This run uses the IHP SG13G2 PDK with a modified .lib file. The gates' delay, capacitance and power values were changed, so the results differ from those of the original IHP SG13G2. The other PDK files (.lef, .gds, wire RC) are unchanged.

File: src/rtl/stoch_im2col_seq.sv
// Patch/sample sequencer for stochastic signed im2col: one beat per (patch, sample).
// Define STOCH_IM2COL_SEQ_PERF_EN to add the stall_cnt/beat_cnt counters.
module stoch_im2col_seq #(
    parameter int IM_HEIGHT   = 12,
    parameter int IM_WIDTH    = 12,
    parameter int KERNEL_H    = 3,
    parameter int KERNEL_W    = 3,
    parameter int PAD_H       = 2,
    parameter int PAD_W       = 2,
    parameter int STRIDE_H    = 1,
    parameter int STRIDE_W    = 1,
    parameter int NUM_SAMPLES = 256,
    localparam int OUT_H      = (IM_HEIGHT + 2*PAD_H - KERNEL_H) / STRIDE_H + 1,
    localparam int OUT_W      = (IM_WIDTH + 2*PAD_W - KERNEL_W) / STRIDE_W + 1,
    localparam int COL_HEIGHT = OUT_H * OUT_W,
    localparam int RW         = $clog2(IM_HEIGHT + 2*PAD_H) + 1,
    localparam int CW         = $clog2(IM_WIDTH + 2*PAD_W) + 1,
    localparam int IW         = (COL_HEIGHT > 1) ? $clog2(COL_HEIGHT) : 1,
    localparam int SW         = (NUM_SAMPLES > 1) ? $clog2(NUM_SAMPLES) : 1
) (
    input  logic                 CLK,
    input  logic                 RST,
    input  logic                 start,
    input  logic                 abort,
    output logic                 busy,
    output logic                 done,
    output logic                 out_valid,
    input  logic                 out_ready,
    output logic signed [RW-1:0] win_row,
    output logic signed [CW-1:0] win_col,
    output logic [IW-1:0]        col_idx,
    output logic [SW-1:0]        sample_idx,
    output logic                 first_sample,
    output logic                 last_sample,
    output logic                 last,
    output logic                 pad_hit
`ifdef STOCH_IM2COL_SEQ_PERF_EN
    ,
    output logic [31:0]          stall_cnt,
    output logic [31:0]          beat_cnt
`endif
);

    localparam int RCW = (OUT_H > 1) ? $clog2(OUT_H) : 1;
    localparam int CCW = (OUT_W > 1) ? $clog2(OUT_W) : 1;

    localparam logic [RCW-1:0]        R_MAX = RCW'(OUT_H - 1);
    localparam logic [CCW-1:0]        C_MAX = CCW'(OUT_W - 1);
    localparam logic [SW-1:0]         S_MAX = SW'(NUM_SAMPLES - 1);
    localparam logic signed [RW-1:0]  ROW0  = RW'(-PAD_H);
    localparam logic signed [CW-1:0]  COL0  = CW'(-PAD_W);
    localparam logic signed [RW-1:0]  STR_R = RW'(STRIDE_H);
    localparam logic signed [CW-1:0]  STR_C = CW'(STRIDE_W);
    localparam logic LSAMP0 = (NUM_SAMPLES == 1);
    localparam logic LAST0  = (COL_HEIGHT == 1) && (NUM_SAMPLES == 1);
    localparam logic PAD0   = (PAD_H > 0) || (PAD_W > 0) ||
                              (KERNEL_H - PAD_H > IM_HEIGHT) ||
                              (KERNEL_W - PAD_W > IM_WIDTH);

    if (OUT_H < 1 || OUT_W < 1 || IM_HEIGHT + 2*PAD_H < KERNEL_H ||
        IM_WIDTH + 2*PAD_W < KERNEL_W) begin : g_bad_cfg
        $error("stoch_im2col_seq: output map is empty");
    end

    typedef enum logic {S_IDLE, S_RUN} state_e;

    state_e                state_q, state_d;
    logic [RCW-1:0]        r_q, r_d;
    logic [CCW-1:0]        c_q, c_d;
    logic [SW-1:0]         s_q, s_d;
    logic signed [RW-1:0]  win_row_q, win_row_d;
    logic signed [CW-1:0]  win_col_q, win_col_d;
    logic [IW-1:0]         col_idx_q, col_idx_d;
    logic                  first_q, first_d;
    logic                  lsamp_q, lsamp_d;
    logic                  last_q, last_d;
    logic                  pad_q, pad_d;
    logic                  done_q, done_d;
    logic                  valid_q, valid_d;
    logic                  busy_q, busy_d;
    logic                  fire;
    logic                  reload;

    function automatic logic pad_of(logic signed [RW-1:0] wr,
                                    logic signed [CW-1:0] wc);
        int r;
        int c;
        r = int'(wr);
        c = int'(wc);
        return (r < 0) || (c < 0) ||
               (r + KERNEL_H > IM_HEIGHT) || (c + KERNEL_W > IM_WIDTH);
    endfunction

    always_comb begin
        state_d   = state_q;
        r_d       = r_q;
        c_d       = c_q;
        s_d       = s_q;
        win_row_d = win_row_q;
        win_col_d = win_col_q;
        col_idx_d = col_idx_q;
        valid_d   = valid_q;
        busy_d    = busy_q;
        done_d    = 1'b0;
        reload    = 1'b0;
        fire      = valid_q && out_ready;
        unique case (state_q)
            S_IDLE: begin
                // start coinciding with the done pulse is dropped
                if (start && !done_q) begin
                    state_d = S_RUN;
                    valid_d = 1'b1;
                    busy_d  = 1'b1;
                end
            end
            S_RUN: begin
                if (abort) begin
                    state_d = S_IDLE;
                    valid_d = 1'b0;
                    busy_d  = 1'b0;
                    reload  = 1'b1;
                end else if (fire && last_q) begin
                    state_d = S_IDLE;
                    valid_d = 1'b0;
                    busy_d  = 1'b0;
                    done_d  = 1'b1;
                    reload  = 1'b1;
                end else if (fire) begin
                    if (s_q == S_MAX) begin
                        s_d       = '0;
                        col_idx_d = col_idx_q + 1'b1;
                        if (c_q == C_MAX) begin
                            c_d       = '0;
                            win_col_d = COL0;
                            r_d       = r_q + 1'b1;
                            win_row_d = win_row_q + STR_R;
                        end else begin
                            c_d       = c_q + 1'b1;
                            win_col_d = win_col_q + STR_C;
                        end
                    end else begin
                        s_d = s_q + 1'b1;
                    end
                end
            end
            default: state_d = S_IDLE;
        endcase
        if (reload) begin
            r_d       = '0;
            c_d       = '0;
            s_d       = '0;
            win_row_d = ROW0;
            win_col_d = COL0;
            col_idx_d = '0;
        end
        first_d = (s_d == '0);
        lsamp_d = (s_d == S_MAX);
        last_d  = (r_d == R_MAX) && (c_d == C_MAX) && (s_d == S_MAX);
        pad_d   = pad_of(win_row_d, win_col_d);
    end

`ifdef STOCH_IM2COL_SEQ_PERF_EN
    logic [31:0] stall_q, stall_d;
    logic [31:0] beats_q, beats_d;

    always_comb begin
        stall_d = stall_q;
        beats_d = beats_q;
        if (state_q == S_IDLE && start && !done_q) begin
            stall_d = '0;
            beats_d = '0;
        end else if (state_q == S_RUN) begin
            if (valid_q && !out_ready && stall_q != '1)
                stall_d = stall_q + 1'b1;
            if (fire && !abort && beats_q != '1)
                beats_d = beats_q + 1'b1;
        end
    end

    always_ff @(posedge CLK) begin
        if (RST) begin
            stall_q <= '0;
            beats_q <= '0;
        end else begin
            stall_q <= stall_d;
            beats_q <= beats_d;
        end
    end

    assign stall_cnt = stall_q;
    assign beat_cnt  = beats_q;
`endif

    always_ff @(posedge CLK) begin
        if (RST) begin
            state_q   <= S_IDLE;
            r_q       <= '0;
            c_q       <= '0;
            s_q       <= '0;
            win_row_q <= ROW0;
            win_col_q <= COL0;
            col_idx_q <= '0;
            first_q   <= 1'b1;
            lsamp_q   <= LSAMP0;
            last_q    <= LAST0;
            pad_q     <= PAD0;
            done_q    <= 1'b0;
            valid_q   <= 1'b0;
            busy_q    <= 1'b0;
        end else begin
            state_q   <= state_d;
            r_q       <= r_d;
            c_q       <= c_d;
            s_q       <= s_d;
            win_row_q <= win_row_d;
            win_col_q <= win_col_d;
            col_idx_q <= col_idx_d;
            first_q   <= first_d;
            lsamp_q   <= lsamp_d;
            last_q    <= last_d;
            pad_q     <= pad_d;
            done_q    <= done_d;
            valid_q   <= valid_d;
            busy_q    <= busy_d;
        end
    end

    assign busy         = busy_q;
    assign done         = done_q;
    assign out_valid    = valid_q;
    assign win_row      = win_row_q;
    assign win_col      = win_col_q;
    assign col_idx      = col_idx_q;
    assign sample_idx   = s_q;
    assign first_sample = first_q;
    assign last_sample  = lsamp_q;
    assign last         = last_q;
    assign pad_hit      = pad_q;

endmodule

File: config.mk
export PLATFORM = ihp-sg13g2
export DESIGN_NAME = stoch_im2col_seq
export DESIGN_NICKNAME = d
export VERILOG_FILES = /design/src/rtl/stoch_im2col_seq.sv
export SDC_FILE = /design/constraint.sdc
export NUM_CORES = 1
export LEC_CHECK = 0
export BUFFER_PORTS_ARGS = -buffer_cell sg13g2_buf_4
export CORE_AREA = 18 18 114 117
export CTS_BUF_LIST = sg13g2_buf_4
export DETAILED_ROUTE_END_ITERATION = 8
export DIE_AREA = 0 0 132 135
export GPL_TIMING_DRIVEN = 0
export LIB_FILES = /design/modified/sg13g2_stdcell_typ_1p20V_25C.lib
export PLACE_DENSITY = 0.65
export SETUP_SLACK_MARGIN = 0.4
export SLEW_MARGIN = 0
export SYNTH_ARGS = -nofsm -noshare
export SYNTH_HDL_FRONTEND = slang
export SYNTH_SLANG_ARGS = --single-unit
File: constraint.sdc
create_clock -name CLK -period 6.87 [get_ports CLK]
set_input_delay 1.374 -clock CLK [delete_from_list [all_inputs] [get_ports CLK]]
set_output_delay 1.374 -clock CLK [all_outputs]
set_load 0.03 [all_outputs]
File: ihp-sg13g2_excerpts/config.mk
# Excerpt of ihp-sg13g2/config.mk
# The design's config.mk overrides what is set with ?=.
export DONT_USE_CELLS += \
sg13g2_lgcp_1 \
sg13g2_sighold \
sg13g2_slgcp_1 \
sg13g2_dfrbp_2
export IO_PLACER_V ?= Metal2
export IO_PLACER_H ?= Metal3
export CORE_MARGIN ?= 17.5
export PLACE_DENSITY ?= 0.65
export MIN_ROUTING_LAYER    ?= Metal2
export MAX_ROUTING_LAYER    ?= Metal5
File: ihp-sg13g2_excerpts/tech.lef
# Excerpt of ihp-sg13g2/lef/sg13g2_tech.lef
LAYER Metal1
  TYPE ROUTING ;
  DIRECTION HORIZONTAL ;
  PITCH 0.42 ;
  WIDTH 0.16 ;
END Metal1
LAYER Metal2
  TYPE ROUTING ;
  DIRECTION VERTICAL ;
  PITCH 0.48 ;
  WIDTH 0.20 ;
END Metal2
LAYER Metal3
  TYPE ROUTING ;
  DIRECTION HORIZONTAL ;
  PITCH 0.42 ;
  WIDTH 0.20 ;
END Metal3
LAYER Metal4
  TYPE ROUTING ;
  DIRECTION VERTICAL ;
  PITCH 0.48 ;
  WIDTH 0.20 ;
END Metal4
LAYER Metal5
  TYPE ROUTING ;
  DIRECTION HORIZONTAL ;
  PITCH 0.42 ;
  WIDTH 0.20 ;
END Metal5
# Excerpt of ihp-sg13g2/lef/sg13g2_stdcell.lef
SITE CoreSite
  CLASS CORE ;
  SIZE 0.48 BY 3.78 ;
END CoreSite
File: ihp-sg13g2_excerpts/setRC.tcl
# Excerpt of ihp-sg13g2/setRC.tcl
# Resistance in kohm and capacitance in pF, per um of wire. Final timing uses extracted values instead.
set_layer_rc -layer Metal2 -resistance 2.53519E-03 -capacitance 1.69121E-04
set_layer_rc -layer Metal3 -resistance 1.54329E-03 -capacitance 1.82832E-04
set_layer_rc -layer Metal4 -resistance 6.31424E-04 -capacitance 1.66454E-04
set_layer_rc -layer Metal5 -resistance 6.84051E-04 -capacitance 8.57431E-05
set_wire_rc -signal -resistance 2.07259E-03 -capacitance 1.73072E-04
set_wire_rc -clock -resistance 2.48603E-03 -capacitance 1.44812E-04
File: ihp-sg13g2_excerpts/modified/cells.lib
/* Modified .lib (not the original IHP SG13G2 values) */
/* An excerpt, not the whole library; the values are the modified ones that the flow read. It holds,
   for a selection of cell families, the type with the most instances after synthesis (run 1). Some
   cells of the worst setup path after layout (run 1) are included. Delay tables are given for some
   arcs of that path, cut to the rows and columns near its slews and loads. Of an arc's conditions,
   only those that set its delay on the path are kept. Further tables are examples, with their first
   few index points only. Other cells, attributes and tables are omitted. */
/* /design/modified/sg13g2_stdcell_typ_1p20V_25C.lib (modified) */
library (sg13g2_stdcell_typ_1p20V_25C) {
  delay_model : table_lookup;
  capacitive_load_unit (1,pf);
  leakage_power_unit : "1pW";
  time_unit : "1ns";
  voltage_unit : "1V";
  nom_voltage : 1.2;
  power_lut_template (POWER_7x7ds1) {
    variable_1 : input_transition_time;
    variable_2 : total_output_net_capacitance;
  }
  lu_table_template (TIMING_DELAY_7x7ds1) {
    variable_1 : input_net_transition;
    variable_2 : total_output_net_capacitance;
  }
  power_lut_template (passive_POWER_7x1ds1) {
    variable_1 : input_transition_time;
  }
  cell (sg13g2_a21oi_1) {
    area : 9.072;
    cell_leakage_power : 103.029;
    pin (Y) {
      direction : "output";
      function : "!((A1*A2)+B1)";
      timing () {
        related_pin : "A1";
        timing_sense : negative_unate;
        timing_type : combinational;
        cell_rise (TIMING_DELAY_7x7ds1) {
          index_1 ("0.0186, 0.0966, 0.174");
          index_2 ("0.001, 0.0234, 0.039");
          values ( \
            "0.0722417, 0.275203, 0.413853", \
            "0.111878, 0.325189, 0.464493", \
            "0.133574, 0.367216, 0.508292" \
          );
        }
      }
    }
    pin (A1) {
      direction : "input";
      capacitance : 0.00394824;
      rise_capacitance : 0.00391156;
      fall_capacitance : 0.00398492;
    }
    pin (A2) {
      direction : "input";
      capacitance : 0.00399483;
      rise_capacitance : 0.00405552;
      fall_capacitance : 0.00393414;
    }
    pin (B1) {
      direction : "input";
      capacitance : 0.00377056;
      rise_capacitance : 0.00386293;
      fall_capacitance : 0.0036782;
    }
  }
  cell (sg13g2_and2_1) {
    area : 9.072;
    cell_leakage_power : 111.464;
    pin (X) {
      direction : "output";
      function : "(A*B)";
      timing () {
        related_pin : "A";
        timing_sense : positive_unate;
        timing_type : combinational;
        cell_rise (TIMING_DELAY_7x7ds1) {
          index_1 ("0.0186, 0.0966");
          index_2 ("0.001, 0.0234");
          values ( \
            "0.0755791, 0.153993", \
            "0.112275, 0.191799" \
          );
        }
      }
    }
    pin (A) {
      direction : "input";
      capacitance : 0.00223745;
      rise_capacitance : 0.00223905;
      fall_capacitance : 0.00223585;
    }
    pin (B) {
      direction : "input";
      capacitance : 0.00223179;
      rise_capacitance : 0.00227876;
      fall_capacitance : 0.00218481;
    }
  }
  cell (sg13g2_buf_1) {
    area : 7.2576;
    cell_leakage_power : 93.7694;
    pin (X) {
      direction : "output";
      function : "A";
    }
    pin (A) {
      direction : "input";
      capacitance : 0.00291977;
      rise_capacitance : 0.00295762;
      fall_capacitance : 0.00288192;
    }
  }
  cell (sg13g2_buf_4) {
    area : 14.5152;
    pin (X) {
      direction : "output";
      function : "A";
      timing () {
        related_pin : "A";
        timing_sense : positive_unate;
        timing_type : combinational;
        cell_rise (TIMING_DELAY_7x7ds1) {
          index_1 ("0.0186, 0.0966");
          index_2 ("0.001, 0.0936");
          values ( \
            "0.077949, 0.161119", \
            "0.123818, 0.208289" \
          );
        }
      }
    }
    pin (A) {
      direction : "input";
      capacitance : 0.00477577;
      rise_capacitance : 0.00497837;
      fall_capacitance : 0.00457319;
    }
  }
  cell (sg13g2_dfrbpq_1) {
    area : 48.9888;
    cell_leakage_power : 393.097;
    pin (Q) {
      direction : "output";
      function : "IQ";
      timing () {
        related_pin : "CLK";
        timing_sense : non_unate;
        timing_type : rising_edge;
        cell_rise (TIMING_DELAY_7x7ds1) {
          index_1 ("0.0186, 0.0966");
          index_2 ("0.001, 0.0234");
          values ( \
            "0.217274, 0.307963", \
            "0.269497, 0.360986" \
          );
        }
      }
    }
    pin (CLK) {
      direction : "input";
      capacitance : 0.00296356;
      rise_capacitance : 0.0031772;
      fall_capacitance : 0.0027143;
      internal_power () {
        rise_power (passive_POWER_7x1ds1) {
          index_1 ("0.0186, 0.0966");
          values ( \
            "0.0111573, 0.0107671" \
          );
        }
      }
    }
    pin (D) {
      direction : "input";
      capacitance : 0.00151899;
      rise_capacitance : 0.0015082;
      fall_capacitance : 0.0015298;
    }
    pin (RESET_B) {
      direction : "input";
      capacitance : 0.00544273;
      rise_capacitance : 0.00545335;
      fall_capacitance : 0.00543387;
    }
    ff (IQ,IQN) {
      clear : "RESET_B'";
      clocked_on : "CLK";
      next_state : "D";
    }
  }
  cell (sg13g2_inv_1) {
    area : 5.4432;
    cell_leakage_power : 31.5016;
    pin (Y) {
      direction : "output";
      function : "!(A)";
      timing () {
        related_pin : "A";
        timing_sense : negative_unate;
        timing_type : combinational;
        cell_rise (TIMING_DELAY_7x7ds1) {
          index_1 ("0.0186, 0.0966");
          index_2 ("0.001, 0.0234, 0.039");
          values ( \
            "0.024472, 0.101027, 0.152483", \
            "0.0474017, 0.151581, 0.205087" \
          );
        }
      }
    }
    pin (A) {
      direction : "input";
      capacitance : 0.00249468;
      rise_capacitance : 0.0025397;
      fall_capacitance : 0.00244967;
    }
  }
  cell (sg13g2_mux2_1) {
    area : 18.144;
    cell_leakage_power : 206.925;
    pin (X) {
      direction : "output";
      function : "(!S*A0)+(S*A1)";
      timing () {
        related_pin : "A0";
        timing_sense : positive_unate;
        timing_type : combinational;
        cell_rise (TIMING_DELAY_7x7ds1) {
          index_1 ("0.0186, 0.0966, 0.174");
          index_2 ("0.001, 0.0234");
          values ( \
            "0.104202, 0.197346", \
            "0.151042, 0.244625", \
            "0.182917, 0.277677" \
          );
        }
      }
    }
    pin (A0) {
      direction : "input";
      capacitance : 0.00350349;
      rise_capacitance : 0.00355699;
      fall_capacitance : 0.00344998;
    }
    pin (A1) {
      direction : "input";
      capacitance : 0.00363461;
      rise_capacitance : 0.00368789;
      fall_capacitance : 0.00358132;
    }
    pin (S) {
      direction : "input";
      capacitance : 0.00636339;
      rise_capacitance : 0.0064217;
      fall_capacitance : 0.00630508;
    }
  }
  cell (sg13g2_nand2_1) {
    area : 7.2576;
    cell_leakage_power : 77.1833;
    pin (Y) {
      direction : "output";
      function : "!(A*B)";
    }
    pin (A) {
      direction : "input";
      capacitance : 0.00305909;
      rise_capacitance : 0.0031033;
      fall_capacitance : 0.00301487;
    }
    pin (B) {
      direction : "input";
      capacitance : 0.00315681;
      rise_capacitance : 0.00328179;
      fall_capacitance : 0.00303181;
    }
  }
  cell (sg13g2_nand3_1) {
    area : 9.072;
    pin (Y) {
      direction : "output";
      function : "!(A*B*C)";
      timing () {
        related_pin : "A";
        timing_sense : negative_unate;
        timing_type : combinational;
        cell_fall (TIMING_DELAY_7x7ds1) {
          index_1 ("0.3294, 0.6408");
          index_2 ("0.001, 0.0234");
          values ( \
            "0.1633, 0.469923", \
            "0.21268, 0.60655" \
          );
        }
      }
    }
    pin (A) {
      direction : "input";
      capacitance : 0.00305256;
      rise_capacitance : 0.00309068;
      fall_capacitance : 0.00301443;
    }
    pin (B) {
      direction : "input";
      capacitance : 0.00319006;
      rise_capacitance : 0.0033018;
      fall_capacitance : 0.00307831;
    }
    pin (C) {
      direction : "input";
      capacitance : 0.00315792;
      rise_capacitance : 0.00328627;
      fall_capacitance : 0.00302958;
    }
  }
  cell (sg13g2_nor2_1) {
    area : 7.2576;
    cell_leakage_power : 52.2418;
    pin (Y) {
      direction : "output";
      function : "!(A+B)";
      internal_power () {
        related_pin : "B";
        rise_power (POWER_7x7ds1) {
          index_1 ("0.0186, 0.0966");
          index_2 ("0.001, 0.0234, 0.039");
          values ( \
            "0.00268379, 0.00318576, 0.00318878", \
            "0.00258356, 0.00288144, 0.00292411" \
          );
        }
      }
    }
    pin (A) {
      direction : "input";
      capacitance : 0.00316231;
      rise_capacitance : 0.00313267;
      fall_capacitance : 0.00319195;
    }
    pin (B) {
      direction : "input";
      capacitance : 0.00303582;
      rise_capacitance : 0.00311248;
      fall_capacitance : 0.00295915;
    }
  }
  cell (sg13g2_nor3_1) {
    area : 9.072;
    pin (Y) {
      direction : "output";
      function : "!(A+B+C)";
      timing () {
        related_pin : "C";
        timing_sense : negative_unate;
        timing_type : combinational;
        cell_rise (TIMING_DELAY_7x7ds1) {
          index_1 ("0.174, 0.3294, 0.6408, 1.263");
          index_2 ("0.0234, 0.039");
          values ( \
            "0.441906, 0.633478", \
            "0.525645, 0.723393", \
            "0.66254, 0.887317", \
            "0.856311, 1.13388" \
          );
        }
      }
    }
    pin (A) {
      direction : "input";
      capacitance : 0.00313142;
      rise_capacitance : 0.00308894;
      fall_capacitance : 0.00317389;
    }
    pin (B) {
      direction : "input";
      capacitance : 0.00314315;
      rise_capacitance : 0.00313316;
      fall_capacitance : 0.00315316;
    }
    pin (C) {
      direction : "input";
      capacitance : 0.00301471;
      rise_capacitance : 0.00309523;
      fall_capacitance : 0.00293419;
    }
  }
  cell (sg13g2_o21ai_1) {
    area : 9.072;
    cell_leakage_power : 103.845;
    pin (Y) {
      direction : "output";
      function : "!((A1+A2)*B1)";
      timing () {
        related_pin : "B1";
        timing_sense : negative_unate;
        timing_type : combinational;
        when : "(!A1 * A2)";
        cell_fall (TIMING_DELAY_7x7ds1) {
          index_1 ("0.0966, 0.174, 0.3294");
          index_2 ("0.001, 0.0234");
          values ( \
            "0.0774912, 0.249007", \
            "0.0941583, 0.299974", \
            "0.115483, 0.378566" \
          );
        }
      }
    }
    pin (A1) {
      direction : "input";
      capacitance : 0.00448416;
      rise_capacitance : 0.00460736;
      fall_capacitance : 0.00436096;
    }
    pin (A2) {
      direction : "input";
      capacitance : 0.004443;
      rise_capacitance : 0.00469163;
      fall_capacitance : 0.00419437;
    }
    pin (B1) {
      direction : "input";
      capacitance : 0.00426881;
      rise_capacitance : 0.00438849;
      fall_capacitance : 0.00414912;
    }
  }
  cell (sg13g2_or2_1) {
    area : 9.072;
    cell_leakage_power : 109.15;
    pin (X) {
      direction : "output";
      function : "(A+B)";
      timing () {
        related_pin : "A";
        timing_sense : positive_unate;
        timing_type : combinational;
        cell_rise (TIMING_DELAY_7x7ds1) {
          index_1 ("0.0186, 0.0966");
          index_2 ("0.001, 0.0234");
          values ( \
            "0.0806044, 0.174948", \
            "0.133748, 0.22884" \
          );
        }
      }
    }
    pin (A) {
      direction : "input";
      capacitance : 0.00330813;
      rise_capacitance : 0.00329546;
      fall_capacitance : 0.00332077;
    }
    pin (B) {
      direction : "input";
      capacitance : 0.00307814;
      rise_capacitance : 0.00314761;
      fall_capacitance : 0.00300866;
    }
  }
  cell (sg13g2_tiehi) {
    area : 7.2576;
    cell_leakage_power : 34.259;
    pin (L_HI) {
      direction : "output";
      function : "1";
    }
  }
  cell (sg13g2_xor2_1) {
    area : 14.5152;
    cell_leakage_power : 127.524;
    pin (X) {
      direction : "output";
      function : "(A^B)";
      timing () {
        related_pin : "A";
        timing_sense : non_unate;
        timing_type : combinational;
        cell_rise (TIMING_DELAY_7x7ds1) {
          index_1 ("0.0186, 0.0966");
          index_2 ("0.001, 0.0234, 0.039");
          values ( \
            "0.0775186, 0.25168, 0.370964", \
            "0.115288, 0.295372, 0.415044" \
          );
        }
      }
      internal_power () {
        related_pin : "B";
        rise_power (POWER_7x7ds1) {
          index_1 ("0.0186, 0.0966");
          index_2 ("0.001, 0.0234, 0.039");
          values ( \
            "0.00675361, 0.00635567, 0.00614993", \
            "0.00609129, 0.00603853, 0.00590561" \
          );
        }
      }
    }
    pin (A) {
      direction : "input";
      capacitance : 0.00597508;
      rise_capacitance : 0.0060462;
      fall_capacitance : 0.00590396;
    }
    pin (B) {
      direction : "input";
      capacitance : 0.00534103;
      rise_capacitance : 0.00542544;
      fall_capacitance : 0.00525663;
    }
  }
}
(results with the modified .lib)
* The excerpt's cells in the synthesized netlist (run 1)
** Instances and area
- dfrbpq_1 :: count 41, area 2008.5 sq um
- nor2_1 :: count 28, area 203.2 sq um
- nand2_1 :: count 23, area 166.9 sq um
- xor2_1 :: count 18, area 261.3 sq um
- nand3_1 :: count 17, area 154.2 sq um
- a21oi_1 :: count 16, area 145.2 sq um
- o21ai_1 :: count 10, area 90.7 sq um
- buf_1 :: count 10, area 72.6 sq um
- inv_1 :: count 9, area 49.0 sq um
- and2_1 :: count 8, area 72.6 sq um
- nor3_1 :: count 8, area 72.6 sq um
- or2_1 :: count 4, area 36.3 sq um
- mux2_1 :: count 2, area 36.3 sq um
- tiehi :: count 1, area 7.3 sq um
- types not in the excerpt (13) :: count 56, area 662.2 sq um
- total :: count 251, area 4038.8 sq um

* Cell delays on the worst setup path of the routed design (run 1)
Extracted parasitics: loads include the wires, and delays are computed at the effective capacitance, not at the whole load.
** Launch
- Path kind :: input port to flip-flop
- Input arrival :: 1.3740 ns
** Arcs
- buf_4 :: timing arc A to X, edges rise to rise, input wire delay 0.0001 ns, input slew 0.0001 ns, load 0.0195 pF, cell delay 0.0835 ns
- nand3_1 :: timing arc B to Y, edges rise to fall, input wire delay 0.0003 ns, input slew 0.0383 ns, load 0.0294 pF, cell delay 0.3516 ns
- nor3_1 :: timing arc C to Y, edges fall to rise, input wire delay 0.0004 ns, input slew 0.4134 ns, load 0.0262 pF, cell delay 0.5994 ns
- nand3_1 :: timing arc A to Y, edges rise to fall, input wire delay 0.0002 ns, input slew 0.5510 ns, load 0.0189 pF, cell delay 0.4925 ns
- nand4_1 :: timing arc C to Y, edges fall to rise, input wire delay 0.0001 ns, input slew 0.3999 ns, load 0.0104 pF, cell delay 0.2606 ns
- o21ai_1 :: timing arc B1 to Y, edges rise to fall, input wire delay 0.0001 ns, input slew 0.1960 ns, load 0.0094 pF, cell delay 0.1768 ns
- nand3_1 :: timing arc B to Y, edges fall to rise, input wire delay 0.0002 ns, input slew 0.1580 ns, load 0.0054 pF, cell delay 0.1325 ns
** At the end point
- Arrival :: 3.4725 ns
- Data required time :: 6.9597 ns
- Slack :: 3.4872 ns

(results with the modified .lib)
==> flow_summary.yaml, run 1 <==
outcome:
  run_status: "complete, no violations"
floorplan:
  chipWidth_um: 132
  taps: 0
  fp-row-count: 25
  fp.coreArea_um2: 9030
  top_level_ports: 38
  design.die.area_um2: 17800
  initial_utilization_pct: 44.7
  die_height_um: 135
setup_path:
  worstSetupEndpointType: "flop"
  r2r_cells: 6
  worst-endpoint-required_ns: 6.96
  r2r-end: "pad_hit"
  setup.reg_to_reg.worst_slack_ns: 4.17
  startpoint_type: "input pin"
  crit_top_cell: "nand3_1"
  worst-setup-path-type: "input pin to flop"
  crit_path_cell_chain: "buf_4, nand3_1, nor3_1, nand3_1, nand4_1, o21ai_1, nand3_1"
  r2r_start: "busy"
  crit_path_max_fanout: 6
  critical-path-top-delay-family: "simple AND/OR/NAND/NOR gates"
  crit_slowest_cell: "nor3_1"
  timing.critical_path.buf_inv: 1
  worstPathArrival_ns: 3.47
  critPathMaxStageDelay_ns: 0.60
route:
  total_vias_in_the_final_route: 1911
  route.detailed.wl_per_inst_um: 22.0
  detail_route.iter0.violations: 134
  remaining_design_rule_violation_count: 0
  finalWirelength_um: 7660
  detail-route-antenna-nets: 0
  drt_first_pass_iters: 4
  routed_via_density: 5.48
clocking:
  cts_inserted_buffers: 9
  tritoncts: "done"
  cts.clk_slew.worst_paths_ns: 0.05
  clock_tree_sinks: 41
  ctsResizeCount: 0
  root_buffer: "buf_4"
  ctsHoldBuffers: 0
  max-clock-path-buffers: 2
  cts_setup_buffers: 0
  worstSkewPairLatency_ns: 0.28
  clock_tree.htree_level_count: 3
final_layout:
  layout_common_cells: "buf_4 (45), dfrbpq_1 (41), tiehi (41)"
  num_antenna_cells: 0
  final_layout_size_suffix_gt1_share_pct: 13.5
  flow.area_growth_from_synthesis_pct: 25.4
  final_common_cell: "buf_4"
  nets: 349
  layoutNonFillerInstCount: 349
sta:
  period_needed_ns: 3.38
  max_clock_freq_ghz: 0.296
  setup_tns_ns: 0
  setup_violations: 0
  worstMarginPinSlew_ns: 0.551
  final-max-slew-violation-count: 0
  slew_headroom_pct: 78.0
  report.final.hold_viol_count: 0
  whs_ns: 0.525
  grt_setup_unrepaired: "false"
  pins_over_their_fanout_limit: 0
  fin_crit_sh_pct: 49.2
  clock-skew-final_ns: 0.00607
placement:
  number_of_placed_cells_counting_well_taps: 333
  hpwl_after_detailed_placement_um: 5910
  place.gp.congestion: 0.466
  numPortBuffers: 36
pwr:
  leakagePower_nw: 169
  power-per-cell-area_nw_per_um2: 92.9
  ir_worst_vdd_mv: 1.11
logic_synthesis:
  synthesis.area_um2: 4040
  synth_area_per_cell_um2: 16.1
  postSynthRegisterBits: 41
  syn_inst: 251
  synth.yosys.seq_area_share_pct: 49.7
  yosys_warnings: 1
  synthFlopType: "dfrbpq_1"
  synthDistinctLibCells: 27
grt:
  antenna_found_initial: 0
  grt_first_pass_wirelength_um: 12300
  grt_remaining_overflow: 0
  grt_pass1_vias: 1964
  grt_max_degree: 9
  global_route.usage.total_pct: 6.36
hold_path:
  whs_path_depth: 2
  hold_path_end: "col_idx[2]"
  hp-start: "col_idx[2]"
  min_path_type: "flop to flop"
run:
  cap_viol_max_count: 0
-- flip-flops by register name, summed over array words and instances, names as in the netlist, 4 cells and up --
name,flops
r_q,4
win_row,5
col_idx,8
win_col,5
sample_idx,8
c_q,4
-- logic make-up (layout without fill, tap and decap cells) --
logic type	count (synthesis)	count (layout)	share of synthesized area [%]
buffers and inverters	20	78	3.23
DFF	41	41	49.7
AOI/OAI and AO/OA	30	30	7.10
other	1	41	0.180
xor gates and xnor gates	27	27	9.70
and+or+nand+nor	130	130	29.2
muxes	2	2	0.898
-- worst max path at each step --
stage,start,endpoint,slack [ns],cells after the start
after floorplan,abort,col_idx[7],3.68,8
after global placement,out_ready,col_idx[7],3.24,8
after detailed placement,out_ready,pad_hit,3.25,7
after CTS,out_ready,pad_hit,3.54,7
after global routing,out_ready,pad_hit,3.23,7
final,out_ready,pad_hit,3.49,7
-- per-stage QoR --
| stage | area, µm² | utilization [%] | setup WS [ns] | power (mW) |
|---|---|---|---|---|
| after floorplan | 4330 | - | 3.68 | 0.338 |
| after global placement | 4850 | 53.7 | 3.24 | 0.346 |
| after detailed placement | 4900 | 54.2 | 3.25 | 0.347 |
| after CTS | 5060 | 56.1 | 3.54 | 0.474 |
| after global routing | 5060 | 56.1 | 3.23 | 0.487 |
| final | 5060 | 56.1 | 3.49 | 0.470 |
-- Yosys cell counts (3+ instances only) --
master	n	share of area (%)
nor3_1	8	1.8
nand2_1	23	4.1
nand2b_1	9	2.0
nand4_1	14	3.8
and3_1	3	0.94
nor2b_1	4	0.90
inv_1	9	1.2
xor2_1	18	6.5
buf_1	10	1.8
nand3b_1	4	1.3
and2_1	8	1.8
nor4_1	3	0.81
nor2_1	28	5.0
xnor2_1	9	3.2
dfrbpq_1	41	50
nand3_1	17	3.8
and4_1	4	1.4
or2_1	4	0.90
o21ai_1	10	2.2
a21oi_1	16	3.6
-- metal layers --
| metal | vias up | routed length (µm) | GRT usage (%) | part of all wire (%) |
|---|---|---|---|---|
| Metal1 | 1042 | - | - | - |
| Metal4 | 0 | 170 | 0 | 2.2 |
| Metal3 | 29 | 3200 | 8.96 | 42 |
| Metal5 | - | 0 | 0 | 0 |
| Metal2 | 840 | 4290 | 17.7 | 56 |
-- final cells by class --
cell class / count / area (µm²)
tie: 41 / 298
fill: 522 / 3960
clock inverter: 7 / 38.1
clock buffer: 9 / 131
multi-input combinational: 189 / 1890
timing repair buffer: 42 / 566
buffer: 11 / 81.6
sequential: 41 / 2010
inverter: 9 / 49.0
-- report_power, final --
group	total (mW)	internal (mW)	switching, mW
Clock	0.128	0.0655	0.0620
Combinational	0.0227	0.00804	0.0146
Sequential	0.320	0.318	0.00165
Total	0.470	0.392	0.0783
-- worst register-to-register path, delay by kind of cell (launching register included) --
kind	cells	stage delay, ns
flops	1	0.38
simple gates	5	1.94
compound gates	1	0.18
(Power assumes the default switching activity.)
==> inputs of run 2 (changes only) <==
==> constraint.sdc (replaced) <==
create_clock -name CLK -period 3.4 [get_ports CLK]
set_input_delay 0.68 -clock CLK [delete_from_list [all_inputs] [get_ports CLK]]
set_output_delay 0.68 -clock CLK [all_outputs]
set_load 0.03 [all_outputs]
(results with the modified .lib)
==> run 2 against run 1 <==
  * Setup slack worse by 2.6 ns
  * Register-to-register slack worse by 3.3 ns
  * Total power up 100%
  * Via count up 1.4%
  * Largest power group unchanged
  * Sequential power rose by 100%
  * Clock skew barely moved
  * Cell area grew 0.14%
  * Clock power up 100%
  * First-iteration DRC count increased by 28%
  * Highest routed layer is now Metal5
  * Global-route usage is the same
==> flow_summary.yaml, run 2 (synthesis gave the netlist of run 1 again) <==
route:
  routed_via_density: 5.55
  detail_route.iter0.violations: 171
  detail-route-antenna-nets: 0
  remaining_design_rule_violation_count: 0
  drt_first_pass_iters: 4
  total_vias_in_the_final_route: 1937
  finalWirelength_um: 7670
  route.detailed.wl_per_inst_um: 22.0
final_layout:
  final_common_cell: "buf_4"
  final_layout_size_suffix_gt1_share_pct: 13.8
  layoutNonFillerInstCount: 349
  area_of_the_multi_input_gates_um2: 1900
  nets: 349
  flow.area_growth_from_synthesis_pct: 25.6
  num_antenna_cells: 0
  layout_common_cells: "buf_4 (45), dfrbpq_1 (41), tiehi (41)"
  fillCellCount: 524
  ff_latch_area_um2: 2010
  post-route-util_pct: 56.2
clocking:
  root_buffer: "buf_4"
  max-clock-path-buffers: 2
  clock_tree_sinks: 41
  cts_setup_buffers: 0
  tritoncts: "done"
  worstSkewPairLatency_ns: 0.28
  cts.clk_slew.worst_paths_ns: 0.05
  clock_tree.htree_level_count: 3
  cts_inserted_buffers: 9
  ctsHoldBuffers: 0
sta:
  worstMarginPinSlew_ns: 0.527
  max_clock_freq_ghz: 0.391
  setup_violations: 0
  final-max-slew-violation-count: 0
  clock-skew-final_ns: 0.00579
  pins_over_their_fanout_limit: 0
  fin_crit_sh_pct: 75.1
  setup_tns_ns: 0
  timing.final.ws_setup_ns: 0.845
  grt_setup_unrepaired: "false"
  slew_headroom_pct: 79.0
  period_needed_ns: 2.55
  report.final.hold_viol_count: 0
setup_path:
  cp-startpoint: "busy"
  setup.reg_to_reg.worst_slack_ns: 0.85
  critPathMaxStageDelay_ns: 0.49
  r2r_cells: 8
  crit_path_cell_chain: "nand3_1, nor4_2, buf_1, and4_1, buf_2, nand4_1, xor2_1, nor2_1"
  worstSetupEndpointType: "flop"
  worstPathArrival_ns: 2.65
  worst-endpoint-required_ns: 3.49
  startpoint_type: "flop"
  crit_end: "col_idx[7]"
  crit_path_max_fanout: 8
  r2r_start: "busy"
  r2r-end: "col_idx[7]"
  crit_slowest_cell: "nand3_1"
  worst-setup-path-type: "flop to flop"
run:
  cap_viol_max_count: 0
pwr:
  power-per-cell-area_nw_per_um2: 187
  leakagePower_nw: 168
  finalPower_mw: 0.950
  ir_worst_vdd_mv: 2.23
floorplan:
  fp-row-count: 25
  die_height_um: 135
  design.die.area_um2: 17800
  chipWidth_um: 132
  initial_utilization_pct: 44.7
  fp.coreArea_um2: 9030
  taps: 0
  top_level_ports: 38
placement:
  post-place-ws_ns: 0.471
  numPortBuffers: 36
  number_of_placed_cells_counting_well_taps: 333
  hpwl_after_detailed_placement_um: 5910
  place.gp.congestion: 0.466
grt:
  grt_max_degree: 9
  grt_first_pass_wirelength_um: 12300
  antenna_found_initial: 0
  grt_pass1_vias: 1964
  grt_remaining_overflow: 0
  global_route.usage.total_pct: 6.36
hold_path:
  min_path_type: "flop to flop"
outcome:
  run_status: "complete, no violations"
## run 2: changes by cell type in the layout (fill, tap and decap cells not counted)
cell	before	now
nor3_1	8	7
nor3_2	0	1
## run 2: how the worst min path moves through the flow
stage,from,to,slack [ns],depth (start not counted)
after detailed placement,col_idx[2],col_idx[2],0.49,2
after floorplan,r_q[3],r_q[3],0.48,2
final,col_idx[2],col_idx[2],0.53,2
after global routing,col_idx[2],col_idx[2],0.58,2
after global placement,col_idx[7],col_idx[7],0.48,2
after CTS,col_idx[2],col_idx[2],0.52,2
## run 2: worst max-delay path, delay by kind of cell (launching register included)
family | cells | cell delay (ns)
flops | 1 | 0.39
simple gates | 5 | 1.39
xor+xnor | 1 | 0.20
buf+inv | 2 | 0.39
## run 2: final cells by class
type | count | share of cell area, %
flip-flops and latches | 41 | 39.6
multi-input cells | 189 | 37.5
repair buffers | 42 | 11.2
tie cells | 41 | 5.87
clock buffers | 9 | 2.58
plain buffers | 11 | 1.61
inverters | 9 | 0.966
clock inverters | 7 | 0.751
## run 2: power by group
group / switching, mW / internal, mW
clock: 0.124 / 0.132
combinational: 0.0298 / 0.0163
sequential: 0.00331 / 0.643
total: 0.158 / 0.792
## run 2: metrics by stage
step / cell area [µm²] / hold WS (ns)
after CTS: 5060 / 0.520
after floorplan: 4330 / 0.476
after detailed placement: 4900 / 0.492
after global placement: 4850 / 0.476
after global routing: 5070 / 0.577
final: 5070 / 0.525
## run 2: layer usage
| layer | vias up | global-route usage, % | wire (µm) |
|---|---|---|---|
| Metal1 | 1041 | - | - |
| Metal4 | 2 | 0 | 215 |
| Metal2 | 853 | 17.7 | 4250 |
| Metal3 | 41 | 8.96 | 3200 |
| Metal5 | - | 0 | 9 |
## run 2: repair_timing
item / CTS / global route
endpoints found under the setup margin: 0 / 1
resized for setup: 0 / 1
hold endpoints to repair: 0 / 0
==> inputs of run 3 (changes only) <==
==> constraint.sdc (replaced) <==
create_clock -name CLK -period 2.6 [get_ports CLK]
set_input_delay 0.52 -clock CLK [delete_from_list [all_inputs] [get_ports CLK]]
set_output_delay 0.52 -clock CLK [all_outputs]
set_load 0.03 [all_outputs]
(results with the modified .lib)
==> run 3 against run 2 <==
  * Clock power is 28% higher
  * Register-to-register slack got worse by 0.30 ns
  * Setup slack worse by 0.32 ns
  * Critical endpoint unchanged
  * Total power grew 31%
  * Sequential power is 31% higher
==> flow_summary.yaml, run 3 (synthesis gave the netlist of run 1 again) <==
outcome:
  run_status: "complete, no violations"
clocking:
  clock_tree_sinks: 41
  cts.clk_slew.worst_paths_ns: 0.05
  cts_inserted_buffers: 9
  root_buffer: "buf_4"
  clock_tree.htree_level_count: 3
  ctsHoldBuffers: 0
  max-clock-path-buffers: 2
  tritoncts: "done"
  worstSkewPairLatency_ns: 0.27
placement:
  post-place-ws_ns: -0.112
  numPortBuffers: 36
  number_of_placed_cells_counting_well_taps: 333
  hpwl_after_detailed_placement_um: 5910
  place.gp.congestion: 0.473
final_layout:
  flow.area_growth_from_synthesis_pct: 30.2
  fillCellCount: 538
  final_layout_size_suffix_gt1_share_pct: 19.6
  num_antenna_cells: 0
  layout_common_cells: "buf_4 (46), tiehi (41), dfrbpq_1 (32)"
  post-route-util_pct: 58.3
  nets: 362
  layoutNonFillerInstCount: 362
  final_common_cell: "buf_4"
grt:
  grt_remaining_overflow: 0
  global_route.usage.total_pct: 6.36
  grt_max_degree: 9
  grt_pass1_vias: 1987
  grt_first_pass_wirelength_um: 12400
  antenna_found_initial: 0
sta:
  slew_headroom_pct: 85.5
  max_clock_freq_ghz: 0.483
  worstMarginPinSlew_ns: 0.365
  timing.final.ws_setup_ns: 0.530
  final-max-slew-violation-count: 0
  report.final.hold_viol_count: 0
  grt_setup_unrepaired: "true"
  pins_over_their_fanout_limit: 0
  period_needed_ns: 2.07
  setup_violations: 0
  fin_crit_sh_pct: 79.6
  clock-skew-final_ns: 0.00728
floorplan:
  taps: 0
  initial_utilization_pct: 44.7
  fp-row-count: 25
  top_level_ports: 38
  chipWidth_um: 132
  fp.coreArea_um2: 9030
  die_height_um: 135
  design.die.area_um2: 17800
route:
  total_vias_in_the_final_route: 1990
  finalWirelength_um: 7770
  detail-route-antenna-nets: 0
  detail_route.iter0.violations: 144
  remaining_design_rule_violation_count: 0
  detailroute.wirelength.metal3_um: 3250
  metal4WireLength_um: 337
  route.layer.metal2.wl_um: 4160
  route.detailed.wl_per_inst_um: 21.5
  routed_via_density: 5.50
  drt_first_pass_iters: 4
setup_path:
  worst-setup-path-type: "input pin to flop"
  worstSetupEndpointType: "flop"
  crit_path_max_fanout: 8
  setup.reg_to_reg.worst_slack_ns: 0.55
  startpoint_type: "input pin"
  r2r_start: "sample_idx[2]"
  r2r-end: "pad_hit"
  worstPathArrival_ns: 2.16
  r2r_cells: 8
  worst-endpoint-required_ns: 2.69
hold_path:
  min_path_type: "input pin to flop"
  hp-start: "RST"
  hold_path_end: "r_q[1]"
  whs_path_depth: 2
pwr:
  ir_worst_vdd_mv: 2.03
  power-per-cell-area_nw_per_um2: 236
  leakagePower_nw: 162
run:
  cap_viol_max_count: 0
run 3: cell types whose count changed in the layout (fill, tap and decap cells not counted), moves of 3 or more:
cell,change
dfrbpq_2,+9
nor3_2,+3
dfrbpq_1,-9
buf_1,+6
nor3_1,-3
buf_2,+5
run 3: worst max-delay path by stage:
stage	to	slack (ns)	start	cells after the start
floorplan	col_idx[7]	0.37	out_ready	7
global placement	col_idx[7]	-0.16	out_ready	8
detailed placement	pad_hit	-0.11	out_ready	7
CTS	col_idx[7]	0.40	abort	10
global route	pad_hit	0.37	sample_idx[2]	8
finish	col_idx[7]	0.53	abort	10
run 3: cell type report:
class / instances / area (µm²) / share of cell area (%)
Timing Repair Buffer: 55 / 677 / 12.9
Buffer: 11 / 98.0 / 1.86
Inverter: 9 / 49.0 / 0.932
Tie cell: 41 / 298 / 5.66
Clock inverter: 7 / 38.1 / 0.725
Sequential cell: 41 / 2020 / 38.5
Multi-Input combinational cell: 189 / 1940 / 37.0
Clock buffer: 9 / 131 / 2.48
run 3: power breakdown:
part	internal, mW	total (mW)	switching, mW
registers	0.843	0.847	0.00420
clock network	0.173	0.330	0.157
logic	0.0238	0.0631	0.0393
run 3: layer usage:
layer / share of wire (%) / up-vias / track usage [%]
Metal1: - / 1070 / -
Metal2: 53 / 855 / 17.7
Metal3: 42 / 63 / 9.04
Metal4: 4.3 / 2 / 0
Metal5: 0.32 / - / 0
run 3: repair_timing:
item,4_1_cts,5_1_grt
endpoints found under the setup margin,17,14
setup buffers,6,7
gates resized for setup,5,13
pin swaps,4,9
run 3: critical path: stages:
cell	delay (ns)
buf_8	0.07
buf_2	0.13
nand2b_2	0.23
nor4_2	0.21
buf_2	0.18
and4_1	0.19
buf_2	0.12
nand4_1	0.21
xor2_1	0.19
nor2_1	0.09
run 3: through the flow:
stage / area [µm²] / total power, mW / hold slack, ns / TNS (ns)
2_1_floorplan: 4350 / 0.895 / 0.476 / 0
3_3_place_gp: 4870 / 0.916 / 0.476 / -0.600
3_5_place_dp: 4910 / 0.919 / 0.506 / -0.186
4_1_cts: 5160 / 1.25 / 0.463 / 0
5_1_grt: 5260 / 1.29 / 0.458 / 0
6_report: 5260 / 1.24 / 0.475 / 0
